===== config.mk =====
export PLATFORM = asap7
export DESIGN_NAME = encout_apb_master
export DESIGN_NICKNAME = d
export VERILOG_FILES = /design/src/rtl/encout_pkg.sv /design/src/rtl/encout_apb_master.sv
export SDC_FILE = /design/constraint.sdc
export NUM_CORES = 1
export LEC_CHECK = 0
export ABC_AREA = 0
export BUFFER_PORTS_ARGS = -buffer_cell BUFx2_ASAP7_75t_R
export CAP_MARGIN = 0
export CORE_MARGIN = 0.5
export CORE_UTILIZATION = 35
export CORNER = WC
export CTS_CLUSTER_DIAMETER = 10
export DETAILED_ROUTE_END_ITERATION = 8
export HOLD_SLACK_MARGIN = 10.0
export PLACE_DENSITY = 0.66
export SYNTH_ARGS = -nofsm -noshare
export SYNTH_HDL_FRONTEND = slang
export SYNTH_SLANG_ARGS = --single-unit

===== constraint.sdc =====
# times in ps, capacitances in fF
create_clock -name i_pclk -period 435 [get_ports i_pclk]
set_clock_uncertainty 5 [all_clocks]
set_input_delay 43.5 -clock i_pclk [delete_from_list [all_inputs] [get_ports i_pclk]]
set_output_delay 43.5 -clock i_pclk [all_outputs]
set_load 5 [all_outputs]

===== src/rtl/encout_pkg.sv =====
// encout_pkg: shared FSM states and ENCOUT register map for the APB requester
package encout_pkg;
  typedef enum logic [1:0] {IDLE, SETUP, ACCESS, RESP} state_e;
  localparam logic [31:0] ENCOUT_CTL = 32'hA011_C100;
  localparam logic [31:0] ENCOUT_VER = 32'hA011_2300;
endpackage


===== src/rtl/encout_apb_master.sv =====
// encout_apb_master: single-command APB3 requester with wait-state timeout and held response
module encout_apb_master
  import encout_pkg::*;
#(
  parameter int TIMEOUT_CYC = 16
) (
  input  logic        i_pclk,
  input  logic        i_preset,
  input  logic        i_cmd_valid,
  output logic        o_cmd_ready,
  input  logic        i_cmd_write,
  input  logic [31:0] i_cmd_addr,
  input  logic [31:0] i_cmd_wdata,
  output logic        o_rsp_valid,
  input  logic        i_rsp_ready,
  output logic [31:0] o_rsp_rdata,
  output logic        o_rsp_err,
  output logic        o_rsp_timeout,
  output logic [31:0] o_paddr,
  output logic        o_psel,
  output logic        o_penable,
  output logic        o_pwrite,
  output logic [31:0] o_pwdata,
  input  logic        i_pready,
  input  logic [31:0] i_prdata,
  input  logic        i_pslverr
);
  localparam logic [7:0] TO = 8'(TIMEOUT_CYC);
  state_e state_q, state_d;
  logic [7:0] cnt_q, cnt_d;
  logic cmd_ready_q, cmd_ready_d, psel_q, psel_d, penable_q, penable_d, pwrite_q, pwrite_d;
  logic rsp_valid_q, rsp_valid_d, rsp_err_q, rsp_err_d, rsp_timeout_q, rsp_timeout_d;
  logic [31:0] paddr_q, paddr_d, pwdata_q, pwdata_d, rsp_rdata_q, rsp_rdata_d;
  always_comb begin
    state_d = state_q;
    cnt_d = cnt_q;
    cmd_ready_d = cmd_ready_q;
    psel_d = psel_q;
    penable_d = penable_q;
    pwrite_d = pwrite_q;
    paddr_d = paddr_q;
    pwdata_d = pwdata_q;
    rsp_valid_d = rsp_valid_q;
    rsp_rdata_d = rsp_rdata_q;
    rsp_err_d = rsp_err_q;
    rsp_timeout_d = rsp_timeout_q;
    unique case (state_q)
      IDLE: begin
        cmd_ready_d = 1'b1;
        if (i_cmd_valid && cmd_ready_q) begin
          state_d = SETUP;
          cmd_ready_d = 1'b0;
          psel_d = 1'b1;
          pwrite_d = i_cmd_write;
          paddr_d = i_cmd_addr;
          pwdata_d = i_cmd_wdata;
          cnt_d = 8'd0;
        end
      end
      SETUP: begin
        state_d = ACCESS;
        penable_d = 1'b1;
      end
      ACCESS: begin
        cnt_d = i_pready ? cnt_q : cnt_q + 8'd1;
        if (i_pready || cnt_d == TO) begin
          state_d = RESP;
          psel_d = 1'b0;
          penable_d = 1'b0;
          rsp_valid_d = 1'b1;
          rsp_rdata_d = (i_pready && !pwrite_q) ? i_prdata : 32'd0;
          rsp_err_d = i_pready ? i_pslverr : 1'b1;
          rsp_timeout_d = !i_pready;
        end
      end
      RESP: begin
        if (i_rsp_ready) begin
          state_d = IDLE;
          cmd_ready_d = 1'b1;
          rsp_valid_d = 1'b0;
          rsp_rdata_d = 32'd0;
          rsp_err_d = 1'b0;
          rsp_timeout_d = 1'b0;
        end
      end
      default: state_d = IDLE;
    endcase
  end
  always_ff @(posedge i_pclk) begin
    if (i_preset) begin
      state_q <= IDLE;
      cnt_q <= 8'd0;
      cmd_ready_q <= 1'b0;
      psel_q <= 1'b0;
      penable_q <= 1'b0;
      pwrite_q <= 1'b0;
      paddr_q <= 32'd0;
      pwdata_q <= 32'd0;
      rsp_valid_q <= 1'b0;
      rsp_rdata_q <= 32'd0;
      rsp_err_q <= 1'b0;
      rsp_timeout_q <= 1'b0;
    end else begin
      state_q <= state_d;
      cnt_q <= cnt_d;
      cmd_ready_q <= cmd_ready_d;
      psel_q <= psel_d;
      penable_q <= penable_d;
      pwrite_q <= pwrite_d;
      paddr_q <= paddr_d;
      pwdata_q <= pwdata_d;
      rsp_valid_q <= rsp_valid_d;
      rsp_rdata_q <= rsp_rdata_d;
      rsp_err_q <= rsp_err_d;
      rsp_timeout_q <= rsp_timeout_d;
    end
  end
  assign o_cmd_ready = cmd_ready_q;
  assign o_psel = psel_q;
  assign o_penable = penable_q;
  assign o_pwrite = pwrite_q;
  assign o_paddr = paddr_q;
  assign o_pwdata = pwdata_q;
  assign o_rsp_valid = rsp_valid_q;
  assign o_rsp_rdata = rsp_rdata_q;
  assign o_rsp_err = rsp_err_q;
  assign o_rsp_timeout = rsp_timeout_q;
endmodule


# After elaboration in Yosys (flattened, before gate mapping)
# Index checks and enable logic that the tools add are counted.
# classes
addsub,1
n_eq_ne,7
n_mux,26
reduce_logical,17
# op_table
operator,n
$mux 32,3
$pmux 32 s2,1
$mux 8,2
$pmux 8 s2,1
$pmux 1 s2,6
$mux 1,9
$reduce_and 3->1,3
$add 8x1->8 const B,1
$eq 8x5->1 const B,1
$pmux 2 s4,1
$reduce_and 2->1,4
$reduce_bool 2->1,4
$mux 2,3
$ne 2x2->1 const B,3
$eq 2x2->1 const B,2
$eq 2x1->1 const B,1
$logic_and 1x1->1,2
$logic_not 1->1,2
$logic_not 2->1,1
$logic_or 1x1->1,1
# word_totals
ff_bits,113
in_bits,103

# Logic depth before layout (Yosys ltp)
# Gate-level depths: netlist of the first run.
# logic_depth
depth_word,6
mapped_depth,8
mapped_depth_nobuf,5

# Worst setup path before layout of the first run
# OpenSTA, ideal clock, no wires.
# synth_timing
path_type,flip-flop to flip-flop
from,register cnt_q[0]
to,register rsp_timeout_q (netlist: o_rsp_timeout)
setup_ps,28.3
arrival_ps,384.4
slack_ps,17.3
stages_incl_launch_ff,7
path_buffers,1
period_less_slack_ps,417.7
path_cell_list,DFFHQNx1 > OR5x2 > NOR3x2 > OA21x2 > BUFx6f > AND3x1 > OA21x2
# synth_between
elab_chain_len,6
# synth_rtl
element,line_no,source
"start, declared",encout_apb_master.sv:30,"logic [7:0] cnt_q, cnt_d;"
"start signal, assigned",encout_apb_master.sv:105,cnt_q <= cnt_d;
$add 8x1->8,encout_apb_master.sv:65,cnt_d = i_pready ? cnt_q : cnt_q + 8'd1;
$mux 8 (*),encout_apb_master.sv:65,
$eq 8x5->1 (*),encout_apb_master.sv:66,if (i_pready || cnt_d == TO) begin
$logic_or 1x1->1 (*),encout_apb_master.sv:66,
$ne 2x2->1 (no line) (*),--,
$reduce_and 3->1 (no line) (*),--,
"end signal, assigned",encout_apb_master.sv:115,rsp_timeout_q <= rsp_timeout_d;
"end, declared",encout_apb_master.sv:32,"logic rsp_valid_q, rsp_valid_d, rsp_err_q, rsp_err_d, rsp_timeout_q, rsp_timeout_d;"
# Mark *: on every way between the ends. The rest lies on a longest branch, timed or not.
# A chain may end at the register's enable or synchronous reset.

# Worst setup path after layout of the first run
# layout_timing
from,register cnt_q[3]
to,register cnt_q[7]
# layout_between
elab_chain_len,3
# layout_rtl
element,line_no,source
$add 8x1->8,encout_apb_master.sv:65,
$mux 8,encout_apb_master.sv:65,
$pmux 8 s2,encout_apb_master.sv:47,unique case (state_q)
# Every way passes these cells.

==> reports/summary.md, run 1 <==
The number of buffers added for setup after CTS is 0, and the detailed-route via count is 6117. After detailed routing, the wire length on M2 is 670 um. The logs give 0 for the total grt overflow and 0 for the number of endpoints failing setup at the final stage. For the global-route wire length before repair, the log shows 2.61 mm. The post-layout minimum cycle time came out at 416 ps. Setup slack on the critical path of the routed design comes to 18.6 ps.

For the worst setup slack before clock tree synthesis, the log shows 24.1 ps. The detailed-route vias per instance works out to 5.86. The path class of the tightest hold or removal check is primary input to register. The run gives 4 as the number of levels in the clock H-tree. The clock transition time at the flip-flop clock pins of the worst setup and hold paths was 21 ps; the max-slew headroom at the worst pin was 0.250. The mean instance size in the synthesized netlist was 0.121 um2. Number of iterations in the first detailed-routing pass: 3.

In this run the vertical extent of the chip is 15.7 um. Counting the buffers created by CTS gives 17. The tools report the max-slew violation count as 0. The tools report the sequential area share after synthesis as 0.435.

The starting utilization of the core area came out at 0.355. The total detailed-routing wirelength is 1.69 mm. Across the run, the number of max-cap violations was 0. M4 routed wirelength: 218 um.

The routability congestion estimate is 0.537, and the cell area power density is 9100 mW/mm2. The run gives 0 as the residual DRC count. Summing every instance area after synthesis gives 75.8 um2. The post-route antenna net violation count was 0; the slew at the pin closest to its max-slew limit was 240 ps.

In this run the count of I/O pins placed on the die edge is 206. The tools report the M3 wire length as 734 um. Summed over all nets, the half-perimeter wirelength after detailed placement is 1.05 mm.

The clock reaches the later pin of the worst-skew pair after 124 ps. The most used flip-flop cell after synthesis is DFFHQNx1. By startpoint and endpoint, the worst setup path is classified as register to register.

The number of nets handed over by synthesis was 731. The most common cell after layout, fill and taps aside was BUFx2. The clock sink count was 113. For this design the static power due to leakage is 1490 nW. Clock tree synthesis selected as its root buffer the cell BUFx4. Pin count of the biggest net entering global routing: 74. The flow ran to the end, and the final reports show no timing, DRC or antenna violations. The total track usage came out at 0.0816.

For the area inside the core boundary, the log shows 213 um2. The die footprint came out at 247 um2. The ratio of final minimum period to clock period was 0.957. Synthesis instantiated 29 different standard cells from the library.

Synthesis inferred 113 register bits. The logs give 1040 for the count of filler cells inserted in the layout and 0 for the antenna diode count. TritonCTS built the clock tree. In the final design database the tool counted 1026 nets. The achievable frequency was 2400 MHz. The per-cell routed wire length works out to 1.62 um. The tools report the count of warnings emitted by yosys as 1. The area added between synthesis and finish works out to 38.7%.

The count of buffers added on input and output ports is 205. The logs give 0.493 for the end-of-flow core utilization and 113 for the initial DRC count. The proportion of layout cells with a drive suffix above 1 works out to 0.638.

The top cell types in the final layout, fill and taps aside, are BUFx2, INVx1, DFFHQNx1. Gates resized during post-CTS repair numbered 0. For the number of instances in the synthesized netlist, the log shows 628. STA puts the critical path data required time at 520 ps. The width of the die is 15.7 um, and the number of global-route vias before repair is 5799. The logs give 501 ps for the data arrival at the endpoint of the critical path and 0.00290 V for the worst ir drop on vdd.

The largest buffer count on any clock path was 2; the floorplan row count was 54. The number of failing hold endpoints at the final stage was 0; the async set-reset flop share out of synthesis was 0. The worst setup path is launched from a register. Of all nets on the critical path, the largest fanout is 5. The worst setup path is captured at a register. Setup repair after global routing left no endpoint under its margin. The setup total negative slack came out at 0 ps.
-- layout make-up --
cell class	instances	area [um2]	area share
Clock inverter	8	0.642	0.00610
Clock buffer	24	5.55	0.0529
Sequential cell	113	33.0	0.313
Inverter	117	5.18	0.0492
Tap cell	108	3.15	0.0300
Multi-Input combinational cell	292	29.3	0.279
Timing Repair Buffer	382	28.4	0.270
-- flip-flops by register name, summed over array words and instances, names as in the netlist --
name	flops
o_penable	1
o_rsp_valid	1
cnt_q	8
o_rsp_err	1
o_rsp_rdata	32
o_psel	1
o_pwrite	1
o_cmd_ready	1
o_rsp_timeout	1
o_paddr	32
o_pwdata	32
state_q	2
-- where the power goes --
part           internal, mW  switching (mW)  leakage (nW)
registers             0.313          0.0146           297
logic                 0.131           0.169          1060
clock network         0.219           0.110           127
total                 0.662           0.293          1490
-- cell families (layout without fill, tap and decap cells) --
logic type | after synthesis | count (layout) | synth area share
AO/OA/AOI/OAI | 131 | 131 | 0.195
buffers and inverters | 223 | 531 | 0.179
flip-flops | 113 | 113 | 0.435
AND/OR/NAND/NOR | 161 | 161 | 0.191
-- synth_stat cells (2+ instances only) --
master,instances,area [um2]
AOI21x1,5,0.583
BUFx2,86,6.27
OR2x2,67,5.86
NOR2x1,32,2.80
OAI21x1,5,0.583
AO221x1,2,0.292
BUFx6f,5,0.729
AND3x1,37,3.24
INVx1,116,5.07
OR3x1,7,0.612
OA21x2,4,0.408
AO21x2,29,2.96
AND2x2,6,0.525
NAND2x1,5,0.437
OA211x2,69,8.05
AOI211x1,4,0.700
DFFHQNx1,113,33.0
AO32x1,2,0.233
BUFx3,12,1.05
AO21x1,11,0.962
BUFx4f,3,0.350
-- per-stage QoR --
stage,instances,hold WS (ps),power (mW),instance area (um2)
after floorplan,628,65.3,0.580,75.8
after global placement,857,94.4,0.617,87.6
after detailed placement,857,93.8,0.617,87.6
after CTS,1022,12.0,0.958,104
after global routing,1044,8.87,0.983,105
final,1044,16.1,0.957,105
-- layer usage --
metal | global-route usage | part of all wire | up-vias
M6 | 0 | 0 | 0
M4 | 0.0419 | 0.13 | 92
M7 | 0 | 0 | -
M2 | 0.189 | 0.40 | 3079
M1 | - | - | 2528
M3 | 0.147 | 0.43 | 418
M5 | 0.0250 | 0.040 | 0
-- final timing paths --
path | startpoint | end | slack, ps | depth (start not counted)
worst min register to register | o_penable$_SDFFE_PP0P_ | o_penable$_SDFFE_PP0P_ | 95 | 2
worst max register to register | cnt_q[3]$_SDFFE_PP0P_ | cnt_q[7]$_SDFFE_PP0P_ | 19 | 6
worst min-delay path | i_cmd_addr[4] | o_paddr[4]$_SDFFE_PP0P_ | 16 | 4
worst max-delay path | cnt_q[3]$_SDFFE_PP0P_ | cnt_q[7]$_SDFFE_PP0P_ | 19 | 6
-- what timing repair did --
| item | 4_1_cts | 5_1_grt |
|---|---|---|
| setup endpoints to repair | 0 | 0 |
| hold buffers | 133 | 22 |
| hold endpoints to repair | 102 | 22 |
-- critical path: stages, from the launching register on --
cell	delay, ps
DFFHQNx1	78
OR5x2	101
BUFx2	46
OR3x1	50
OR2x2	40
OR3x1	47
AOI21x1	18
(Power assumes the default switching activity.)
==> run 2: changes to the inputs <==
Settings changed: BUFFER_PORTS_ARGS -buffer_cell BUFx2_ASAP7_75t_R to unset, CORE_MARGIN 0.5 to 2.5, DONT_BUFFER_PORTS set to 1, PLACE_DENSITY 0.66 to 0.57.
==> reports/summary.md, run 2 (synthesized netlist as in run 1, its figures left out) <==
The run finished with clean final reports. The launch instance of the worst register-to-register path was cnt_q[3]$_SDFFE_PP0P_ (unchanged). The number of global-route vias before repair was 5055 (was 5799).

The worst hold path startpoint was i_cmd_valid (was i_cmd_addr[4]). Category of the critical setup timing path: register to register (unchanged). The logs give 17 (unchanged) for the number of buffers added by the clock tree synthesis step and 2360 MHz (was 2400 MHz) for the achievable frequency.

The root buffer cell was BUFx4 (unchanged). The worst ir drop on vdd is 0.00227 V (was 0.00290 V), and the number of levels in the clock H-tree is 4 (unchanged). The tools report the reg-to-reg critical path endpoint as cnt_q[7]$_SDFFE_PP0P_ (unchanged). Max-capacitance violation count: 0 (unchanged).

The detailed-route via count was 5880 (was 6117); the clock latency reported for the late side of the worst-skew pair was 120 ps (was 124 ps). Sort of element at the start of the critical path: a register (unchanged). The ratio of final minimum period to clock period works out to 0.976 (was 0.957). Worst-case hold path end point: cnt_q[6]$_SDFFE_PP0P_ (was o_paddr[4]$_SDFFE_PP0P_).

Commonest non-fill, non-tap cells in the layout: BUFx2, INVx1, DFFHQNx1 (unchanged). The most common cell after layout, fill and taps aside is BUFx2 (unchanged). The cell area power density is 9370 mW/mm2 (was 9100 mW/mm2).

The M2 usage in global routing was 0.109 (was 0.189); the clock sink count was 113 (unchanged). The width of the die is 19.7 um (was 15.7 um). Number of iterations in the first detailed-routing pass: 7 (was 3). The clock transition time at the flip-flop clock pins of the worst setup and hold paths came out at 21 ps (about the same). The area added between synthesis and finish was 26.3% (was 38.7%); the proportion of layout cells with a drive suffix above 1 was 0.585 (was 0.638).

The M4 usage was 0.0557 (was 0.0419). The total detailed-routing wirelength is 2.09 mm (was 1.69 mm), and the maximum fanout along the worst path is 5 (unchanged). For the minimum hold slack, the log shows 15.3 ps (was 16.1 ps). The logs give 0.533 (was 0.537) for the routability congestion estimate and 0 (unchanged) for the number of failing hold endpoints at the final stage. The floorplan row count is 53 (was 54), and the required time of the critical path is 524 ps (was 520 ps).

Critical path launch point: cnt_q[3]$_SDFFE_PP0P_ (unchanged). For the setup total negative slack, the log shows 0 ps (unchanged). The run gives 0 (unchanged) as the number of endpoints failing setup at the final stage. Setup repair after global routing left no endpoint under its margin.

The total track usage was 0.0586 (was 0.0816). The post-layout minimum cycle time was 424 ps (was 416 ps). The global-route wire length before repair is 2.86 mm (was 2.61 mm), and the number of cells traversed by the worst hold path is 5 (was 4).

The pin count of the biggest net entering global routing is 74 (unchanged), and the die footprint is 389 um2 (was 247 um2). For the initial DRC count, the log shows 154 (was 113). For the leakage power, the log shows 1290 nW (was 1490 nW). The slew at the pin closest to its max-slew limit is 228 ps (was 240 ps).

The count of nets after finishing is 908 (was 1026), and the count of pins on the block boundary is 206 (unchanged). TritonCTS built the clock tree. The total grt overflow came out at 0 (unchanged).

Height of the die: 19.7 um (was 15.7 um). The number of buffers inserted by port buffering was 0 (was 205). The M3 track demand over resource in global routing came out at 0.102 (was 0.147). The max-slew violation count was 0 (unchanged); the detailed-route vias per instance was 6.37 (was 5.86). The logs give 1.41 mm (was 1.05 mm) for the placed wire-length estimate and 0 (unchanged) for the post-route antenna net violation count. The max-slew headroom at the worst pin came out at 0.287 (was 0.250).

The most congested layer reported by global routing is M2 (unchanged). The per-cell routed wire length was 2.26 um (was 1.62 um); the antenna diode count was 0 (unchanged). The largest buffer count on any clock path is 2 (unchanged), and the starting utilization of the core area is 0.362 (was 0.355). Type of the most critical hold path: primary input to register (unchanged). Area inside the core boundary: 209 um2 (was 213 um2). The critical path endpoint category is a register (unchanged). The residual DRC count is 0 (unchanged), and the data arrival at the endpoint of the critical path is 514 ps (was 501 ps). The logic depth of the worst register-to-register path was 6 (unchanged); the slack of the worst reg-to-reg path was 11 ps (was 19 ps).
==> run 2: cell count changes in the layout (fill, tap and decap cells not counted) <==
cell | previous run | this run
BUFx5 | 2 | 1
BUFx10 | 17 | 23
BUFx6f | 5 | 4
INVx3 | 7 | 1
BUFx24 | 4 | 0
BUFx8 | 0 | 1
INVx5 | 2 | 0
BUFx3 | 4 | 3
BUFx4f | 2 | 3
BUFx2 | 371 | 259
==> run 2: final cells by class <==
class,instances,area (um2)
tap,106,3.09
inverter,117,5.18
multi-input combinational,292,29.3
clock buffer,31,5.44
timing repair buffer,264,19.7
fill,911,114
sequential,113,33.0
==> run 2: worst max path at each step <==
stage	slack (ps)	cells after the start	endpoint
floorplan	17	6	o_rsp_timeout$_SDFFE_PP0P_
global placement	16	6	cnt_q[7]$_SDFFE_PP0P_
detailed placement	14	6	cnt_q[7]$_SDFFE_PP0P_
CTS	10	6	o_rsp_rdata[29]$_SDFFE_PP0P_
global route	2	6	o_pwdata[10]$_SDFFE_PP0P_
finish	11	6	cnt_q[7]$_SDFFE_PP0P_
==> run 2: power by group <==
part	internal [mW]	total, mW	switching, mW
logic	0.109	0.275	0.166
registers	0.313	0.329	0.0160
clock network	0.195	0.291	0.0958
total	0.617	0.896	0.278
==> run 2: metrics by stage <==
step	power [mW]	area, um2	std cells	utilization	setup WS (ps)
global route	0.923	95.7	923	0.457	2.00
global placement	0.567	72.3	647	0.345	15.5
finish	0.896	95.7	923	0.457	10.6
floorplan	0.580	75.8	628	-	17.3
CTS	0.884	87.7	814	0.419	10.3
detailed placement	0.569	72.3	647	0.345	13.7
==> run 2: routing by layer <==
layer,vias up,routed length [um]
M1,2291,-
M2,3000,696
M3,480,880
M4,109,370
M5,0,142
M6,0,0
M7,-,0
==> run 2: timing repair <==
action / in CTS / in global routing
hold buffers: 136 / 107
endpoints found under the setup margin: 0 / 11
endpoints found under the hold margin: 111 / 54
setup buffers: 0 / 2
==> run 2: worst max-delay path: stages, from the launching register on <==
cell,delay [ps]
DFFHQNx1,80
OR5x2,100
BUFx2,46
OR3x1,58
OR2x2,44
OR3x1,48
AOI21x1,18
==> run 3: changes to the inputs <==
--- a/config.mk
+++ b/config.mk
@@ -12,6 +12,8 @@
 export CORNER = WC
 export CTS_CLUSTER_DIAMETER = 10
+export CTS_CLUSTER_SIZE = 10
 export DETAILED_ROUTE_END_ITERATION = 8
 export DONT_BUFFER_PORTS = 1
+export GPL_TIMING_DRIVEN = 0
 export HOLD_SLACK_MARGIN = 10.0
 export PLACE_DENSITY = 0.57
--- a/constraint.sdc
+++ b/constraint.sdc
@@ -4,3 +4,3 @@
 set_input_delay 43.5 -clock i_pclk [delete_from_list [all_inputs] [get_ports i_pclk]]
 set_output_delay 43.5 -clock i_pclk [all_outputs]
-set_load 5 [all_outputs]
+set_load 10 [all_outputs]
==> reports/summary.md, run 3 (synthesized netlist as in run 1, its figures left out) <==
The run finished with clean final reports. Commonest non-fill, non-tap cells in the layout: BUFx2, INVx1, DFFHQNx1 (unchanged). The total track usage is 0.0639 (was 0.0586), and the routability congestion estimate is 0.530 (was 0.533). The largest buffer count on any clock path was 2 (unchanged); the required time of the critical path was 543 ps (was 524 ps).

The filler-free cell count of the finished design is 953 (was 923), and the die footprint is 389 um2 (unchanged). The number of buffers added by the clock tree synthesis step is 17 (unchanged), and the number of buffers inserted by port buffering is 0 (unchanged). The residual DRC count came out at 0 (unchanged). CP Cell Sequence: INVx3 -> AND4x2 -> INVx2 -> BUFx6f -> BUFx6f -> OR2x2 -> OA211x2 -> BUFx2 (was OR5x2 -> BUFx2 -> OR3x1 -> OR2x2 -> OR3x1 -> AOI21x1). The tools report the total grt overflow as 0 (unchanged).

The max-capacitance violation count is 0 (unchanged), and the count of pins on the block boundary is 206 (unchanged). The area added between synthesis and finish was 30.4% (was 26.3%); the detailed-route vias per instance was 6.17 (was 6.37). For the count of filler cells inserted in the layout, the log shows 996 (was 911). The post-route antenna net violation count is 0 (unchanged), and the minimum hold slack is 14.7 ps (was 15.3 ps).

The post-layout minimum cycle time is 435 ps (was 424 ps). The floorplan row count was 53 (unchanged); the total power after layout was 1.01 mW (was 0.896 mW). The slew at the pin closest to its max-slew limit is 184 ps (was 228 ps), and the starting utilization of the core area is 0.362 (unchanged).

The ratio of final minimum period to clock period works out to 0.999 (was 0.976). Setup repair after global routing could not meet its margin everywhere. Detailed-route via count: 5882 (was 5880). The tools report the root buffer cell as BUFx4 (unchanged).

The tools report the clock latency reported for the late side of the worst-skew pair as 122 ps (was 120 ps). The critical path endpoint category was a register (unchanged). For the number of levels in the clock H-tree, the log shows 4 (unchanged). For the cell count after placement, the log shows 734 (was 647).

The largest incremental delay on the critical path works out to 92 ps (was 100 ps). The tools report the global-route wire length before repair as 3.13 mm (was 2.86 mm). The most common cell after layout, fill and taps aside is BUFx2 (unchanged).

Count of nets after finishing: 938 (was 908). Category of the critical setup timing path: register to register (unchanged). The cell area power density was 10300 mW/mm2 (was 9370 mW/mm2); the width of the die was 19.7 um (unchanged).

The proportion of layout cells with a drive suffix above 1 came out at 0.600 (was 0.585). The run gives 0.00260 V (was 0.00227 V) as the worst ir drop on vdd. The max-slew violation count was 0 (unchanged).

The leakage power is 1400 nW (was 1290 nW), and the total detailed-routing wirelength is 2.12 mm (was 2.09 mm). The tools report the sort of element at the start of the critical path as a register (unchanged). For the data arrival at the endpoint of the critical path, the log shows 543 ps (was 514 ps). The number of endpoints failing setup at the final stage came out at 0 (unchanged). The logs give 1.59 mm (was 1.41 mm) for the placed wire-length estimate and 0 (unchanged) for the antenna diode count. The area inside the core boundary was 209 um2 (unchanged); the per-cell routed wire length was 2.22 um (was 2.26 um). The height of the die is 19.7 um (unchanged). The most frequent cell on the critical path is BUFx6f (was OR3x1).

Master of the slowest instance on the critical path: DFFHQNx1 (was OR5x2). The max-slew headroom at the worst pin was 0.425 (was 0.287); the number of iterations in the first detailed-routing pass was 4 (was 7). For the achievable frequency, the log shows 2300 MHz (was 2360 MHz). The clock sink count is 113 (unchanged).

The logs give 81 (was 154) for the initial DRC count and 0 (unchanged) for the number of failing hold endpoints at the final stage. The tools report the pin count of the biggest net entering global routing as 17 (was 74). The type of the most critical hold path was primary input to register (unchanged). The run gives 5745 (was 5055) as the number of global-route vias before repair. TritonCTS built the clock tree.

The maximum fanout along the worst path is 10 (was 5), and the clock transition time at the flip-flop clock pins of the worst setup and hold paths is 21 ps (about the same).
-- run 3: cell type report --
type | instances | area, um2 | area share
sequential | 113 | 33.0 | 0.333
multi-input combinational | 292 | 29.3 | 0.296
timing repair buffer | 188 | 13.7 | 0.139
buffer | 106 | 8.82 | 0.0893
clock buffer | 26 | 5.42 | 0.0549
inverter | 117 | 5.16 | 0.0522
tap | 106 | 3.09 | 0.0313
clock inverter | 5 | 0.365 | 0.00369
-- run 3: per-stage QoR --
stage / utilization / cell area (um2) / setup WS, ps / TNS (ps)
global route: 0.472 / 98.8 / -9.30 / -248
CTS: 0.460 / 96.4 / 0.741 / 0
finish: 0.472 / 98.8 / 0.393 / 0
global placement: 0.377 / 78.8 / -32.1 / -1290
floorplan: - / 75.8 / 2.73 / 0
detailed placement: 0.377 / 78.8 / -31.2 / -1290
-- run 3: critical path, delay by kind of cell (launching register included) --
| family | cells | cell delay, ps |
|---|---|---|
| buf+inv | 5 | 167 |
| simple gates | 2 | 105 |
| flops | 1 | 92 |
| compound gates | 1 | 52 |
-- run 3: per-layer routing --
layer	track usage	vias to the layer above	routed length, um
M4	0.0521	112	356
M2	0.123	2958	749
M7	0	-	0
M3	0.114	461	864
M6	0	0	0
M5	0.0284	0	148
M1	-	2351	-
-- run 3: power by group --
group	internal, mW	switching (mW)	leakage (nW)
sequential	0.313	0.0147	297
combinational	0.132	0.244	985
clock	0.206	0.104	117
total	0.651	0.362	1400
-- run 3: repair_timing --
item | 4_1_cts | 5_1_grt
hold buffers | 155 | 24
setup buffers | 4 | 5
setup endpoints to repair | 87 | 76
resized for setup | 8 | 12
pin swaps | 1 | 1
hold endpoints to repair | 110 | 15
-- run 3: final timing paths --
kind,startpoint,endpoint,slack (ps),cells past startpoint
worst min-delay path,i_preset,o_psel$_SDFFE_PP0P_,15,5
worst min register to register,cnt_q[4]$_SDFFE_PP0P_,cnt_q[5]$_SDFFE_PP0P_,94,2
worst max-delay path,o_cmd_ready$_SDFFE_PP0P_,o_pwdata[1]$_SDFFE_PP0P_,0.4,8
worst max register to register,o_cmd_ready$_SDFFE_PP0P_,o_pwdata[1]$_SDFFE_PP0P_,0.4,8
